**config.mk**
```make
export PLATFORM = asap7
export DESIGN_NAME = spi_slave_core_flat
export DESIGN_NICKNAME = d
export VERILOG_FILES = /design/src/rtl/spi_slave_core_if.sv /design/src/rtl/spi_slave_core.sv /design/src/flat_wrapper.sv
export SDC_FILE = /design/constraint.sdc
export NUM_CORES = 1
export LEC_CHECK = 0
export ABC_AREA = 1
export BUFFER_PORTS_ARGS = -buffer_cell BUFx2_ASAP7_75t_R
export CAP_MARGIN = 20
export CORE_AREA = 2.5 2.5 11.8 12
export CORNER = TC
export CTS_BUF_LIST = BUFx4_ASAP7_75t_R BUFx8_ASAP7_75t_R
export DETAILED_ROUTE_END_ITERATION = 10
export DIE_AREA = 0 0 14.3 14.5
export PLACE_DENSITY = 0.72
export REMOVE_ABC_BUFFERS = 1
export SYNTH_ARGS = -nofsm -noshare
export SYNTH_HDL_FRONTEND = slang
export SYNTH_SLANG_ARGS = --single-unit
```
**constraint.sdc**
```tcl
# times in ps, capacitances in fF
create_clock -name PCLK -period 370 [get_ports PCLK]
set_clock_uncertainty 15 [all_clocks]
set_input_delay 74 -clock PCLK [delete_from_list [all_inputs] [get_ports PCLK]]
set_output_delay 74 -clock PCLK [all_outputs]
set_load 1 [all_outputs]
```
**src/rtl/spi_slave_core_if.sv**
```systemverilog
// Signal bundle between the SPI responder and its surroundings: serial pins, mode
// configuration and the local transmit-load / receive-valid handshake.
interface spi_slave_core_if #(
    parameter int DATA_WIDTH = 8
);
    logic                  cpol;
    logic                  cpha;
    logic                  lsbfe;
    logic                  sclk;
    logic                  ss;
    logic                  mosi;
    logic                  miso;
    logic                  miso_oe;
    logic [DATA_WIDTH-1:0] tx_data;
    logic                  tx_load;
    logic                  tx_ready;
    logic [DATA_WIDTH-1:0] rx_data;
    logic                  rx_valid;
    logic                  rx_ack;
    logic                  overrun;
    logic                  clr_overrun;
    logic                  busy;

    modport slave (
        input  cpol, cpha, lsbfe, sclk, ss, mosi, tx_data, tx_load, rx_ack, clr_overrun,
        output miso, miso_oe, tx_ready, rx_data, rx_valid, overrun, busy
    );

    modport master (
        output cpol, cpha, lsbfe, sclk, ss, mosi, tx_data, tx_load, rx_ack, clr_overrun,
        input  miso, miso_oe, tx_ready, rx_data, rx_valid, overrun, busy
    );
endinterface

```
**src/rtl/spi_slave_core.sv**
```systemverilog
// SPI responder: oversamples sclk/ss/mosi with PCLK, shifts one full-duplex word per
// frame in any CPOL/CPHA mode and hands the received word over with a valid pulse.
//
// state  | meaning
// IDLE   | deselected, miso released, waiting for ss to fall
// ACTIVE | frame running, sampling and shifting on sclk edges
// DONE   | last bit captured; publish rx_data and pulse rx_valid
// HOLD   | word delivered, ignore sclk, keep driving miso until ss rises
module spi_slave_core #(
    parameter int DATA_WIDTH  = 8,
    parameter int SYNC_STAGES = 2
) (
    input  logic              PCLK,
    input  logic              PRESET,
    spi_slave_core_if.slave   bus
);
    localparam int CW = $clog2(DATA_WIDTH + 1);
    localparam logic [CW-1:0] LAST_BIT = CW'(DATA_WIDTH - 1);

    typedef enum logic [1:0] {IDLE, ACTIVE, DONE, HOLD} state_t;

    state_t                  state_q, state_d;
    logic [SYNC_STAGES-1:0]  sclk_sync_q, sclk_sync_d;
    logic [SYNC_STAGES-1:0]  ss_sync_q, ss_sync_d;
    logic [SYNC_STAGES-1:0]  mosi_sync_q, mosi_sync_d;
    logic                    sclk_prev_q, sclk_prev_d;
    logic                    ss_prev_q, ss_prev_d;
    logic [DATA_WIDTH-1:0]   tx_buf_q, tx_buf_d;
    logic                    tx_ready_q, tx_ready_d;
    logic [DATA_WIDTH-1:0]   tx_shift_q, tx_shift_d;
    logic [DATA_WIDTH-1:0]   rx_shift_q, rx_shift_d;
    logic [CW-1:0]           bit_cnt_q, bit_cnt_d;
    logic                    miso_q, miso_d;
    logic                    miso_oe_q, miso_oe_d;
    logic                    busy_q, busy_d;
    logic [DATA_WIDTH-1:0]   rx_data_q, rx_data_d;
    logic                    rx_valid_q, rx_valid_d;
    logic                    rx_full_q, rx_full_d;
    logic                    overrun_q, overrun_d;

    logic                    sclk_s, ss_s, mosi_s;
    logic                    sclk_edge, lead_edge, trail_edge, sample_edge, shift_edge;
    logic                    ss_fall;
    logic [DATA_WIDTH-1:0]   start_word, start_shifted, tx_shifted, rx_shifted;
    logic                    start_bit, tx_next_bit;

    assign sclk_sync_d = {sclk_sync_q[SYNC_STAGES-2:0], bus.sclk};
    assign ss_sync_d   = {ss_sync_q[SYNC_STAGES-2:0], bus.ss};
    assign mosi_sync_d = {mosi_sync_q[SYNC_STAGES-2:0], bus.mosi};
    assign sclk_s      = sclk_sync_q[SYNC_STAGES-1];
    assign ss_s        = ss_sync_q[SYNC_STAGES-1];
    assign mosi_s      = mosi_sync_q[SYNC_STAGES-1];
    assign sclk_prev_d = sclk_s;
    assign ss_prev_d   = ss_s;

    assign sclk_edge   = sclk_s ^ sclk_prev_q;
    assign lead_edge   = sclk_edge & (sclk_s != bus.cpol);
    assign trail_edge  = sclk_edge & (sclk_s == bus.cpol);
    assign sample_edge = bus.cpha ? trail_edge : lead_edge;
    assign shift_edge  = bus.cpha ? lead_edge : trail_edge;
    assign ss_fall     = ss_prev_q & ~ss_s;

    // An empty buffer at frame start sends all zeros.
    assign start_word    = tx_ready_q ? '0 : tx_buf_q;
    assign start_bit     = bus.lsbfe ? start_word[0] : start_word[DATA_WIDTH-1];
    assign start_shifted = bus.lsbfe ? {1'b0, start_word[DATA_WIDTH-1:1]}
                                     : {start_word[DATA_WIDTH-2:0], 1'b0};
    assign tx_next_bit   = bus.lsbfe ? tx_shift_q[0] : tx_shift_q[DATA_WIDTH-1];
    assign tx_shifted    = bus.lsbfe ? {1'b0, tx_shift_q[DATA_WIDTH-1:1]}
                                     : {tx_shift_q[DATA_WIDTH-2:0], 1'b0};
    assign rx_shifted    = bus.lsbfe ? {mosi_s, rx_shift_q[DATA_WIDTH-1:1]}
                                     : {rx_shift_q[DATA_WIDTH-2:0], mosi_s};

    always_comb begin
        state_d    = state_q;
        tx_buf_d   = tx_buf_q;
        tx_ready_d = tx_ready_q;
        tx_shift_d = tx_shift_q;
        rx_shift_d = rx_shift_q;
        bit_cnt_d  = bit_cnt_q;
        miso_d     = miso_q;
        miso_oe_d  = miso_oe_q;
        busy_d     = busy_q;
        rx_data_d  = rx_data_q;
        rx_valid_d = 1'b0;
        rx_full_d  = rx_full_q & ~bus.rx_ack;
        overrun_d  = overrun_q & ~bus.clr_overrun;

        case (state_q)
            IDLE: begin
                if (ss_fall) begin
                    state_d    = ACTIVE;
                    tx_ready_d = 1'b1;
                    bit_cnt_d  = '0;
                    rx_shift_d = '0;
                    busy_d     = 1'b1;
                    miso_oe_d  = 1'b1;
                    // With cpha=1 the first bit waits for the first leading edge.
                    if (!bus.cpha) begin
                        miso_d     = start_bit;
                        tx_shift_d = start_shifted;
                    end else begin
                        miso_d     = 1'b0;
                        tx_shift_d = start_word;
                    end
                end
            end
            ACTIVE: begin
                if (ss_s) begin
                    state_d   = IDLE;
                    busy_d    = 1'b0;
                    miso_oe_d = 1'b0;
                    miso_d    = 1'b0;
                end else begin
                    if (sample_edge) begin
                        rx_shift_d = rx_shifted;
                        bit_cnt_d  = bit_cnt_q + 1'b1;
                        if (bit_cnt_q == LAST_BIT) begin
                            state_d = DONE;
                            busy_d  = 1'b0;
                        end
                    end
                    if (shift_edge) begin
                        miso_d     = tx_next_bit;
                        tx_shift_d = tx_shifted;
                    end
                end
            end
            DONE: begin
                rx_data_d  = rx_shift_q;
                rx_valid_d = 1'b1;
                // Completion beats a same-cycle ack and clear; overrun uses the pre-ack flag.
                if (rx_full_q) overrun_d = 1'b1;
                rx_full_d = 1'b1;
                if (ss_s) begin
                    state_d   = IDLE;
                    miso_oe_d = 1'b0;
                    miso_d    = 1'b0;
                end else begin
                    state_d = HOLD;
                end
            end
            HOLD: begin
                if (ss_s) begin
                    state_d   = IDLE;
                    miso_oe_d = 1'b0;
                    miso_d    = 1'b0;
                end
            end
            default: state_d = IDLE;
        endcase

        if (bus.tx_load) begin
            tx_buf_d   = bus.tx_data;
            tx_ready_d = 1'b0;
        end
    end

    always_ff @(posedge PCLK or posedge PRESET) begin
        if (PRESET) begin
            state_q     <= IDLE;
            sclk_sync_q <= '0;
            ss_sync_q   <= '1;
            mosi_sync_q <= '0;
            sclk_prev_q <= 1'b0;
            ss_prev_q   <= 1'b1;
            tx_buf_q    <= '0;
            tx_ready_q  <= 1'b1;
            tx_shift_q  <= '0;
            rx_shift_q  <= '0;
            bit_cnt_q   <= '0;
            miso_q      <= 1'b0;
            miso_oe_q   <= 1'b0;
            busy_q      <= 1'b0;
            rx_data_q   <= '0;
            rx_valid_q  <= 1'b0;
            rx_full_q   <= 1'b0;
            overrun_q   <= 1'b0;
        end else begin
            state_q     <= state_d;
            sclk_sync_q <= sclk_sync_d;
            ss_sync_q   <= ss_sync_d;
            mosi_sync_q <= mosi_sync_d;
            sclk_prev_q <= sclk_prev_d;
            ss_prev_q   <= ss_prev_d;
            tx_buf_q    <= tx_buf_d;
            tx_ready_q  <= tx_ready_d;
            tx_shift_q  <= tx_shift_d;
            rx_shift_q  <= rx_shift_d;
            bit_cnt_q   <= bit_cnt_d;
            miso_q      <= miso_d;
            miso_oe_q   <= miso_oe_d;
            busy_q      <= busy_d;
            rx_data_q   <= rx_data_d;
            rx_valid_q  <= rx_valid_d;
            rx_full_q   <= rx_full_d;
            overrun_q   <= overrun_d;
        end
    end

    assign bus.miso     = miso_q;
    assign bus.miso_oe  = miso_oe_q;
    assign bus.tx_ready = tx_ready_q;
    assign bus.rx_data  = rx_data_q;
    assign bus.rx_valid = rx_valid_q;
    assign bus.overrun  = overrun_q;
    assign bus.busy     = busy_q;
endmodule

```
**src/flat_wrapper.sv**
```systemverilog
// flat-port wrapper written by rule: the top's interface ports become plain ports
module spi_slave_core_flat 
#(
    parameter int DATA_WIDTH  = 8,
    parameter int SYNC_STAGES = 2
)
  (PCLK, PRESET, bus_cpol, bus_cpha, bus_lsbfe, bus_sclk, bus_ss, bus_mosi, bus_tx_data, bus_tx_load, bus_rx_ack, bus_clr_overrun, bus_miso, bus_miso_oe, bus_tx_ready, bus_rx_data, bus_rx_valid, bus_overrun, bus_busy);
  spi_slave_core_if #(.DATA_WIDTH(DATA_WIDTH)) bus_i ();
  input  logic PCLK;
  input  logic PRESET;
  input wire logic [$bits(bus_i.cpol)-1:0] bus_cpol;
  input wire logic [$bits(bus_i.cpha)-1:0] bus_cpha;
  input wire logic [$bits(bus_i.lsbfe)-1:0] bus_lsbfe;
  input wire logic [$bits(bus_i.sclk)-1:0] bus_sclk;
  input wire logic [$bits(bus_i.ss)-1:0] bus_ss;
  input wire logic [$bits(bus_i.mosi)-1:0] bus_mosi;
  input wire logic [$bits(bus_i.tx_data)-1:0] bus_tx_data;
  input wire logic [$bits(bus_i.tx_load)-1:0] bus_tx_load;
  input wire logic [$bits(bus_i.rx_ack)-1:0] bus_rx_ack;
  input wire logic [$bits(bus_i.clr_overrun)-1:0] bus_clr_overrun;
  output wire logic [$bits(bus_i.miso)-1:0] bus_miso;
  output wire logic [$bits(bus_i.miso_oe)-1:0] bus_miso_oe;
  output wire logic [$bits(bus_i.tx_ready)-1:0] bus_tx_ready;
  output wire logic [$bits(bus_i.rx_data)-1:0] bus_rx_data;
  output wire logic [$bits(bus_i.rx_valid)-1:0] bus_rx_valid;
  output wire logic [$bits(bus_i.overrun)-1:0] bus_overrun;
  output wire logic [$bits(bus_i.busy)-1:0] bus_busy;
  assign bus_i.cpol = bus_cpol;
  assign bus_i.cpha = bus_cpha;
  assign bus_i.lsbfe = bus_lsbfe;
  assign bus_i.sclk = bus_sclk;
  assign bus_i.ss = bus_ss;
  assign bus_i.mosi = bus_mosi;
  assign bus_i.tx_data = bus_tx_data;
  assign bus_i.tx_load = bus_tx_load;
  assign bus_i.rx_ack = bus_rx_ack;
  assign bus_i.clr_overrun = bus_clr_overrun;
  assign bus_miso = bus_i.miso;
  assign bus_miso_oe = bus_i.miso_oe;
  assign bus_tx_ready = bus_i.tx_ready;
  assign bus_rx_data = bus_i.rx_data;
  assign bus_rx_valid = bus_i.rx_valid;
  assign bus_overrun = bus_i.overrun;
  assign bus_busy = bus_i.busy;
  spi_slave_core #(.DATA_WIDTH(DATA_WIDTH), .SYNC_STAGES(SYNC_STAGES)) u_core (.PCLK(PCLK), .PRESET(PRESET), .bus(bus_i));
endmodule
```
==> results of run 1 <==
## cells in the final DEF, fill, tap and decap left out, types with 6 or more instances in the layout
cell and count:
BUFx4 6, INVx1 53, OAI21x1 40, BUFx3 7, AOI21x1 21, AND2x2 12
BUFx2 35, DFFASRHQNx1 53, OA21x2 14, NAND2x1 35, AO21x1 31, NOR2x1 29
TIEHIx1 53
## registers in the layout (all words and copies together), names as in the netlist
name and count:
u_core.bit_cnt_q 4, u_core.sclk_sync_q 2, u_core.state_q 2, u_core.bus.rx_valid 1, u_core.mosi_sync_q 2, u_core.tx_shift_q 8, u_core.bus.rx_data 8, u_core.sclk_prev_q 1
u_core.rx_full_q 1, u_core.tx_buf_q 8, u_core.bus.overrun 1, u_core.bus.tx_ready 1, u_core.rx_shift_q 8, u_core.bus.miso 1, u_core.ss_sync_q 2, u_core.bus.busy 1
u_core.bus.miso_oe 1, u_core.ss_prev_q 1
## through the flow
stage / instance area [um^2] / instances
after floorplan: 47.1 / 379
after global placement: 52.1 / 486
after detailed placement: 52.1 / 486
after CTS: 53.1 / 497
after global routing: 53.1 / 497
final: 53.1 / 497
## layer usage
layer  GRT usage, %  wire length [um]
M7                0                 0
M6                0                 0
M5             1.20                19
M4             2.08                73
M3             9.23               376
M2             10.3               299
## path summary, 6_finish.rpt
path                                       startpoint                     to  slack, ps  cells past startpoint
max in group asynchronous                      PRESET   u_core.tx_shift_q[4]        223                      3
worst max register to register      u_core.state_q[1]   u_core.tx_shift_q[0]         41                      7
min in group asynchronous                      PRESET     u_core.bus.miso_oe         13                      2
worst max-delay path                u_core.state_q[1]   u_core.tx_shift_q[0]         41                      7
worst min register to register  u_core.mosi_sync_q[0]  u_core.mosi_sync_q[1]         26                      1
worst min-delay path                           bus_ss    u_core.ss_sync_q[0]         13                      2
## report_power, final
group	internal, mW	total [mW]	switching (mW)
logic	0.104	0.294	0.189
clock network	0.0396	0.0911	0.0516
registers	0.180	0.208	0.0283
## final cells by class
class,instances,share of cell area [%]
clock buffers,7,1.48
clock inverters,1,0.137
inverters,60,5.19
multi-input cells,213,41.3
flip-flops and latches,53,37.8
well taps,68,3.73
tie cells,53,4.36
repair buffers,42,5.95
## cell families after synthesis
| group | synth area share (%) |
|---|---|
| and+or+nand+nor | 19.4 |
| xor gates and xnor gates | 1.73 |
| buffers and inverters | 9.33 |
| AOI/OAI and AO/OA | 26.2 |
| DFF | 43.3 |
| other | 0.0942 |
## worst max-delay path, cell delays in order, from the launching register on
cell	delay, ps
DFFASRHQNx1	97
INVx3	24
NOR2x2	31
NAND2x1	34
NAND2x2	17
NAND2x2	52
NAND2x1	22
OAI21x1	11
## timing repair
item                                    CTS  global route
endpoints found under the hold margin     3             0
resized for setup                         0             0
endpoints found under the setup margin    0             0
hold buffers                              3             0
==> flow_summary_export.csv, run 1 <==
group,metric,value,unit
run,maxCapViolations,0,
clock_network,cts_setup_buffers,0,
sta,worst_hold_slack,13.0,ps
clock_network,clk_pin_slew,29,ps
floorplanning,initial_core_util,54.8,%
detailed_routing,drt_iter0_drc,31,
run_status,status,"finished clean",
logic_synthesis,synth_cell_types,30,
sta,hold_viol,0,
layout,drive_gt1_share,22.4,%
layout,antenna_cells,0,
detailed_routing,drc,0,
logic_synthesis,yosysMostFrequentCell,"INVx1",
critical_path,cp_max_fo,16,
critical_path,end_kind,"flop",
sta,fin_ws,41.3,ps
hold_path,hold_path_class,"input port to flop",
sta,slew_violations,0,
floorplanning,dieArea,207,um^2
clock_network,numCtsBuffers,5,
power_and_ir_drop,power_density,11200,nW/um^2
detailed_routing,drt_pre_antenna_iters,3,
layout,syn_to_final_growth,14.4,%
sta,fmax,3040,MHz
placement,io_buffers,32,
power_and_ir_drop,ir_worst_vdd,0.00336,V
critical_path,crit_type,"flop to flop",
global_route,grt-ovfl-total,0,
layout,regArea,20.1,um^2
global_route,track_usage,4.69,%
layout,final_util,62.7,%
logic_synthesis,synthArstFlopShare,100,%
placement,finalWeightedCongestion,0.536,
logic_synthesis,yosysSeqAreaShare,43.3,%
critical_path,worstPathRequired,394,ps
floorplanning,die_w,14.3,um
clock_network,clockRootBuffer,"BUFx4",
clock_network,cts_sinks,53,
detailed_routing,drt.antenna.violating_nets,0,
placement,dp_slack,44.8,ps
logic_synthesis,synth-main-ff-cell,"DFFASRHQNx1",
clock_network,clk_path_buf_depth,2,
global_route,grt_max_degree,35,
power_and_ir_drop,p_leak,35.4,nW
logic_synthesis,ys_top_cells_by_area,"DFFASRHQNx1 43%, OAI21x1 10%, NAND2x1 6.6%",
floorplanning,io_pins,33,
detailed_routing,drt-vias-per-instance,5.91,
detailed_routing,wire_per_inst,1.54,um
placement,hpwl,591,um
critical_path,worst-endpoint-arrival,352,ps
sta,finalSetupViolCount,0,
layout,n_fill_cell,474,
logic_synthesis,synth_common_cells,"54 x INVx1, 53 x DFFASRHQNx1, 40 x OAI21x1, 35 x NAND2x1, 31 x AO21x1",
sta,fin_tns_setup,0,ps
power_and_ir_drop,power.total,593,uW
logic_synthesis,ys_warn_count,1,
layout,layout.nets,447,
clock_network,tritoncts,"done",
global_route,grt_pass1_vias,2773,
floorplanning,coreArea,84.8,um^2
sta,period_share,88.8,%
detailed_routing,wirelength,767,um
logic_synthesis,post-synth-top-area-cell,"DFFASRHQNx1",
sta,worstMarginPinSlew,156,ps
logic_synthesis,yosys_register_bits,53,
sta,period_minus_slack,329,ps
floorplanning,dieHeight,14.5,um
clock_network,cts_max_level,2,
logic_synthesis,syn_area_per_cell,0.135,um^2
critical_path,startpoint_type,"flop",
sta,rsz0062_at_grt,"no",
clock_network,insertion_delay,59,ps
logic_synthesis,netlist.area_leader.share,43.3,%
global_route,grt_pass1_wl,1320,um
detailed_routing,vias,2935,
logic_synthesis,synthCells,343,
layout,multi_input_area,22.0,um^2
logic_synthesis,netlist_area,46.4,um^2
sta,slew_headroom,51.3,%
floorplanning,rows,34,
(Power assumes the default switching activity.)
==> run 2, diff against run 1 <==
- BUFFER_PORTS_ARGS: -buffer_cell BUFx2_ASAP7_75t_R -> default
- DONT_BUFFER_PORTS: default -> 1
- PLACE_DENSITY: 0.72 -> 0.68
==> run 2 against run 1 <==
Sequential share of layout area up 1.0 points. Wire length down 1.8%. Highest routed layer unchanged. Core utilization down 1.6 points.
==> flow_summary_export.csv, run 2 (synthesis gave the netlist of run 1 again) <==
group,metric,value,unit
sta,period_share,88.5,%
clock_network,cts_resized,0,
power_and_ir_drop,p_leak,33.4,nW
layout,syn_to_final_growth,11.5,%
critical_path,end_kind,"flop",
detailed_routing,wire_per_inst,1.57,um
clock_network,clk_path_buf_depth,2,
critical_path,regToRegSetupSlack,43,ps
clock_network,insertion_delay,58,ps
sta,fmax,3050,MHz
clock_network,clockRootBuffer,"BUFx4",
detailed_routing,vias,2865,
power_and_ir_drop,p_comb_share,48.6,%
critical_path,timing.rr.end,"u_core.tx_shift_q[3]",
detailed_routing,drt_pre_antenna_iters,2,
power_and_ir_drop,power_density,11100,nW/um^2
critical_path,slowest_stage,"DFFASRHQNx1",
floorplanning,initial_core_util,54.8,%
critical_path,cp_max_fo,16,
critical_path,cp.depth,7,
power_and_ir_drop,p_int,316,uW
critical_path,ff2ff_path_depth,7,
clock_network,cts_setup_buffers,0,
clock_network,cts_sinks,53,
placement,io_buffers,0,
clock_network,ctsHoldBuffers,14,
clock_network,clk_pin_slew,27,ps
sta,slew_violations,0,
sta,finalSetupViolCount,0,
detailed_routing,routed-wl-m4,73,um
run,maxCapViolations,0,
global_route,grt_pass1_wl,1250,um
layout,drive_gt1_share,19.0,%
power_and_ir_drop,clkPwrFrac,15.3,%
critical_path,startpoint_type,"flop",
layout,layout.nets,429,
sta,fin_ws,42.6,ps
floorplanning,die_w,14.3,um
critical_path,r2r_start,"u_core.state_q[1]",
detailed_routing,drt.antenna.violating_nets,0,
sta,worst_hold_slack,2.42,ps
layout,n_fill_cell,497,
floorplanning,dieHeight,14.5,um
power_and_ir_drop,ir_worst_vdd,0.00458,V
layout,regArea,20.1,um^2
critical_path,crit_type,"flop to flop",
floorplanning,io_pins,33,
critical_path,worst-endpoint-arrival,351,ps
global_route,grt-ovfl-total,0,
floorplanning,rows,34,
detailed_routing,wl_m3,364,um
critical_path,crit_chain,"INVx3, NOR2x2, NAND2x1, NAND2x2, NAND2x2, NAND2x1, OAI21x1",
global_route,grt_pass1_vias,2593,
detailed_routing,drc,0,
power_and_ir_drop,seqPwrFrac,36.0,%
detailed_routing,wl_m2,297,um
power_and_ir_drop,switching_share,45.3,%
layout,antenna_cells,0,
clock_network,numCtsBuffers,5,
critical_path,crit_buf_inv,1,
placement,dp_slack,45.2,ps
global_route,grt_max_degree,28,
placement,hpwl,575,um
power_and_ir_drop,switchingPower,261,uW
floorplanning,dieArea,207,um^2
sta,hold_viol,0,
critical_path,worstPathRequired,393,ps
placement,finalWeightedCongestion,0.539,
clock_network,cts_max_level,2,
detailed_routing,wirelength,753,um
sta,worstMarginPinSlew,155,ps
global_route,track_usage,4.45,%
critical_path,crit_end,"u_core.tx_shift_q[3]",
clock_network,tritoncts,"done",
floorplanning,coreArea,84.8,um^2
sta,slew_headroom,51.5,%
sta,rsz0062_at_grt,"no",
detailed_routing,drt_iter0_drc,36,
layout,multi_input_area,22.0,um^2
layout,layout_common_cells,"53 x INVx1, 53 x DFFASRHQNx1, 53 x TIEHIx1",
run_status,status,"finished clean",
hold_path,hold_path_class,"input port to asynchronous set/reset pin",
critical_path,cp_top_family,"simple AND/OR/NAND/NOR gates",
critical_path,critPathLaunch,"u_core.state_q[1]",
critical_path,max_stage_delay,96,ps
detailed_routing,drt-vias-per-instance,5.98,
sta,period_minus_slack,327,ps
power_and_ir_drop,power.total,577,uW
run 2: cell count changes in the layout (fill, tap and decap cells not counted):
cell / delta
BUFx8: -1
BUFx4: +2
BUFx2: -17
INVx3: -1
BUFx3: -1
run 2: stage by stage:
step	instance area (um^2)	std cells	utilization (%)	TNS, ps
2_1_floorplan	47.1	379	-	-97.7
4_1_cts	51.5	475	60.7	0
6_report	51.8	479	61.1	0
3_5_place_dp	49.6	453	58.5	0
5_1_grt	51.8	479	61.1	0
3_3_place_gp	49.6	453	58.5	0
run 2: per-layer routing:
metal  share of wire, %  GRT usage [%]  vias to the layer above
M4                  9.7           2.43                       15
M1                    -              -                     1166
M3                   48           8.43                      101
M6                    0              0                        0
M7                    0              0                        -
M2                   39           9.82                     1583
M5                  2.4           1.04                        0
run 2: worst min-delay path by stage:
stage	start	to	slack (ps)
after floorplan	u_core.mosi_sync_q[0]	u_core.mosi_sync_q[1]	32
after CTS	bus_tx_data[7]	u_core.tx_buf_q[7]	0.1
after global placement	u_core.ss_sync_q[0]	u_core.ss_sync_q[1]	32
final	PRESET	u_core.bit_cnt_q[2]	2
after detailed placement	u_core.mosi_sync_q[0]	u_core.mosi_sync_q[1]	32
after global routing	PRESET	u_core.bit_cnt_q[2]	1
run 2: area by class of cell:
cell class	instances	area share, %
flip-flops and latches	53	38.8
clock buffers	8	1.58
inverters	60	5.32
repair buffers	24	3.55
tie cells	53	4.48
multi-input cells	213	42.4
well taps	68	3.83
run 2: power groups by stage:
stage	registers [mW]	logic, mW	clock network, mW
floorplan	0.210	0.247	0
global placement	0.212	0.277	0
detailed placement	0.213	0.279	0
CTS	0.208	0.282	0.0901
global route	0.210	0.298	0.0957
finish	0.208	0.281	0.0885
==> run 3, diff against run 2 <==
- PLACE_DENSITY: 0.68 -> 0.79
==> run 3 against run 2 <==
Hold slack better by 0.31 ps. First-iteration DRC count is 75% higher. Sequential share of layout area is 0.20 points higher. Setup slack better by 3.8 ps. Flip-flop and latch count stayed put. Global-route usage is 0.17 points higher. Critical path depth is 1 higher. Sequential power hardly changed. Die area stayed put. Fmax is 1.2% higher. Non-clock buffer count is 3 lower. Register-to-register slack better by 4 ps.
==> flow_summary_export.csv, run 3 (synthesis gave the netlist of run 1 again) <==
group,metric,value,unit
power_and_ir_drop,power_density,11200,nW/um^2
hold_path,hold_path_class,"input port to flop",
clock_network,numCtsBuffers,5,
critical_path,worst-endpoint-arrival,347,ps
sta,period_share,87.5,%
detailed_routing,routed-wl-m4,73,um
floorplanning,io_pins,33,
layout,layout.nets,426,
layout,syn_to_final_growth,10.9,%
critical_path,max_stage_delay,97,ps
layout,antenna_cells,0,
critical_path,crit_buf_inv,2,
sta,rsz0062_at_grt,"no",
clock_network,cts_sinks,53,
detailed_routing,wire_per_inst,1.59,um
detailed_routing,vias,2927,
sta,fin_ws,46.4,ps
floorplanning,dieHeight,14.5,um
detailed_routing,wirelength,757,um
sta,period_minus_slack,324,ps
global_route,m2_usage,10.0,%
global_route,grt.m3_usage,9.05,%
floorplanning,dieArea,207,um^2
critical_path,r2r_start,"u_core.state_q[1]",
clock_network,clk_pin_slew,27,ps
placement,place_inst,452,
global_route,grt.busiest_layer,"M2",
global_route,grt_pass1_vias,2860,
layout,instances_no_fill,475,
run,maxCapViolations,0,
run_status,status,"finished clean",
sta,slew_headroom,49.1,%
placement,dp_slack,48.3,ps
placement,finalWeightedCongestion,0.538,
global_route,grt_max_degree,38,
sta,worstMarginPinSlew,163,ps
detailed_routing,drc,0,
critical_path,crit_chain,"NAND2x2, INVx2, AND3x4, INVx3, NAND2x2, NAND2x2, NAND2x1, OAI21x1",
critical_path,regToRegSetupSlack,46,ps
critical_path,startpoint_type,"flop",
global_route,grt_pass1_wl,1310,um
placement,hpwl,577,um
critical_path,slowest_stage,"DFFASRHQNx1",
sta,finalSetupViolCount,0,
critical_path,end_kind,"flop",
clock_network,clockRootBuffer,"BUFx4",
detailed_routing,drt.antenna.violating_nets,0,
floorplanning,coreArea,84.8,um^2
clock_network,clk_path_buf_depth,2,
global_route,grt-ovfl-total,0,
sta,fmax,3090,MHz
clock_network,cts_max_level,2,
detailed_routing,wl_m3,366,um
layout,layout_common_cells,"53 x INVx1, 53 x DFFASRHQNx1, 53 x TIEHIx1",
sta,hold_viol,0,
power_and_ir_drop,p_leak,33.1,nW
detailed_routing,wl_m2,294,um
clock_network,ctsHoldBuffers,15,
floorplanning,rows,34,
critical_path,crit_type,"flop to flop",
placement,io_buffers,0,
sta,slew_violations,0,
clock_network,cts_setup_buffers,0,
critical_path,critPathLaunch,"u_core.state_q[1]",
detailed_routing,drt_iter0_drc,63,
clock_network,insertion_delay,60,ps
clock_network,tritoncts,"done",
detailed_routing,drt-vias-per-instance,6.16,
hold_path,hp-start,"bus_tx_load",
power_and_ir_drop,ir_worst_vdd,0.00385,V
global_route,gr-usage-m4,2.23,%
sta,fin_tns_setup,0,ps
floorplanning,initial_core_util,54.8,%
critical_path,cp_max_fo,16,
layout,drive_gt1_share,18.2,%
global_route,track_usage,4.62,%
critical_path,critical_path.most_common_cell,"NAND2x2",
critical_path,cp_top_family,"simple AND/OR/NAND/NOR gates",
critical_path,worstPathRequired,394,ps
detailed_routing,drt_pre_antenna_iters,2,
clock_network,cts_resized,0,
floorplanning,die_w,14.3,um
==> run 3: changes by cell type in the layout (fill, tap and decap cells not counted) <==
cell,delta
BUFx3,-1
BUFx2,-2
BUFx8,+1
BUFx4,-2
==> run 3: report_power, final <==
group | switching [mW] | internal, mW
Combinational | 0.183 | 0.0973
Clock | 0.0499 | 0.0385
Sequential | 0.0286 | 0.180
==> run 3: layout make-up <==
| cell class | instances | area, um^2 |
|---|---|---|
| Inverter | 60 | 2.76 |
| Multi-Input combinational cell | 213 | 22.0 |
| Tap cell | 68 | 1.98 |
| Fill cell | 458 | 33.3 |
| Sequential cell | 53 | 20.1 |
| Timing Repair Buffer | 21 | 1.60 |
| Clock buffer | 7 | 0.787 |
| Tie cell | 53 | 2.32 |
==> run 3: final timing paths <==
kind                                          to  depth (start not counted)
min in group asynchronous   u_core.rx_shift_q[5]                          1
max in group asynchronous     u_core.tx_buf_q[1]                          2
max                         u_core.tx_shift_q[0]                          8
min reg2reg                u_core.mosi_sync_q[1]                          1
min                           u_core.tx_buf_q[4]                          1
max reg2reg                 u_core.tx_shift_q[0]                          8
==> run 3: routing by layer <==
| layer | vias to the layer above | share of wire [%] |
|---|---|---|
| M1 | 1159 | - |
| M2 | 1639 | 39 |
| M3 | 109 | 48 |
| M4 | 20 | 9.6 |
| M5 | 0 | 2.8 |
| M6 | 0 | 0 |
| M7 | - | 0 |
==> run 3: through the flow <==
stage          power [mW]  hold slack, ps  area, um^2  util (%)
4_1_cts             0.580           0.716        51.4      60.7
3_5_place_dp        0.491            32.7        49.5      58.4
3_3_place_gp        0.488            31.8        49.5      58.4
2_1_floorplan       0.457            31.6        47.1         -
6_report            0.577            2.73        51.5      60.7
5_1_grt             0.603           0.242        51.5      60.7
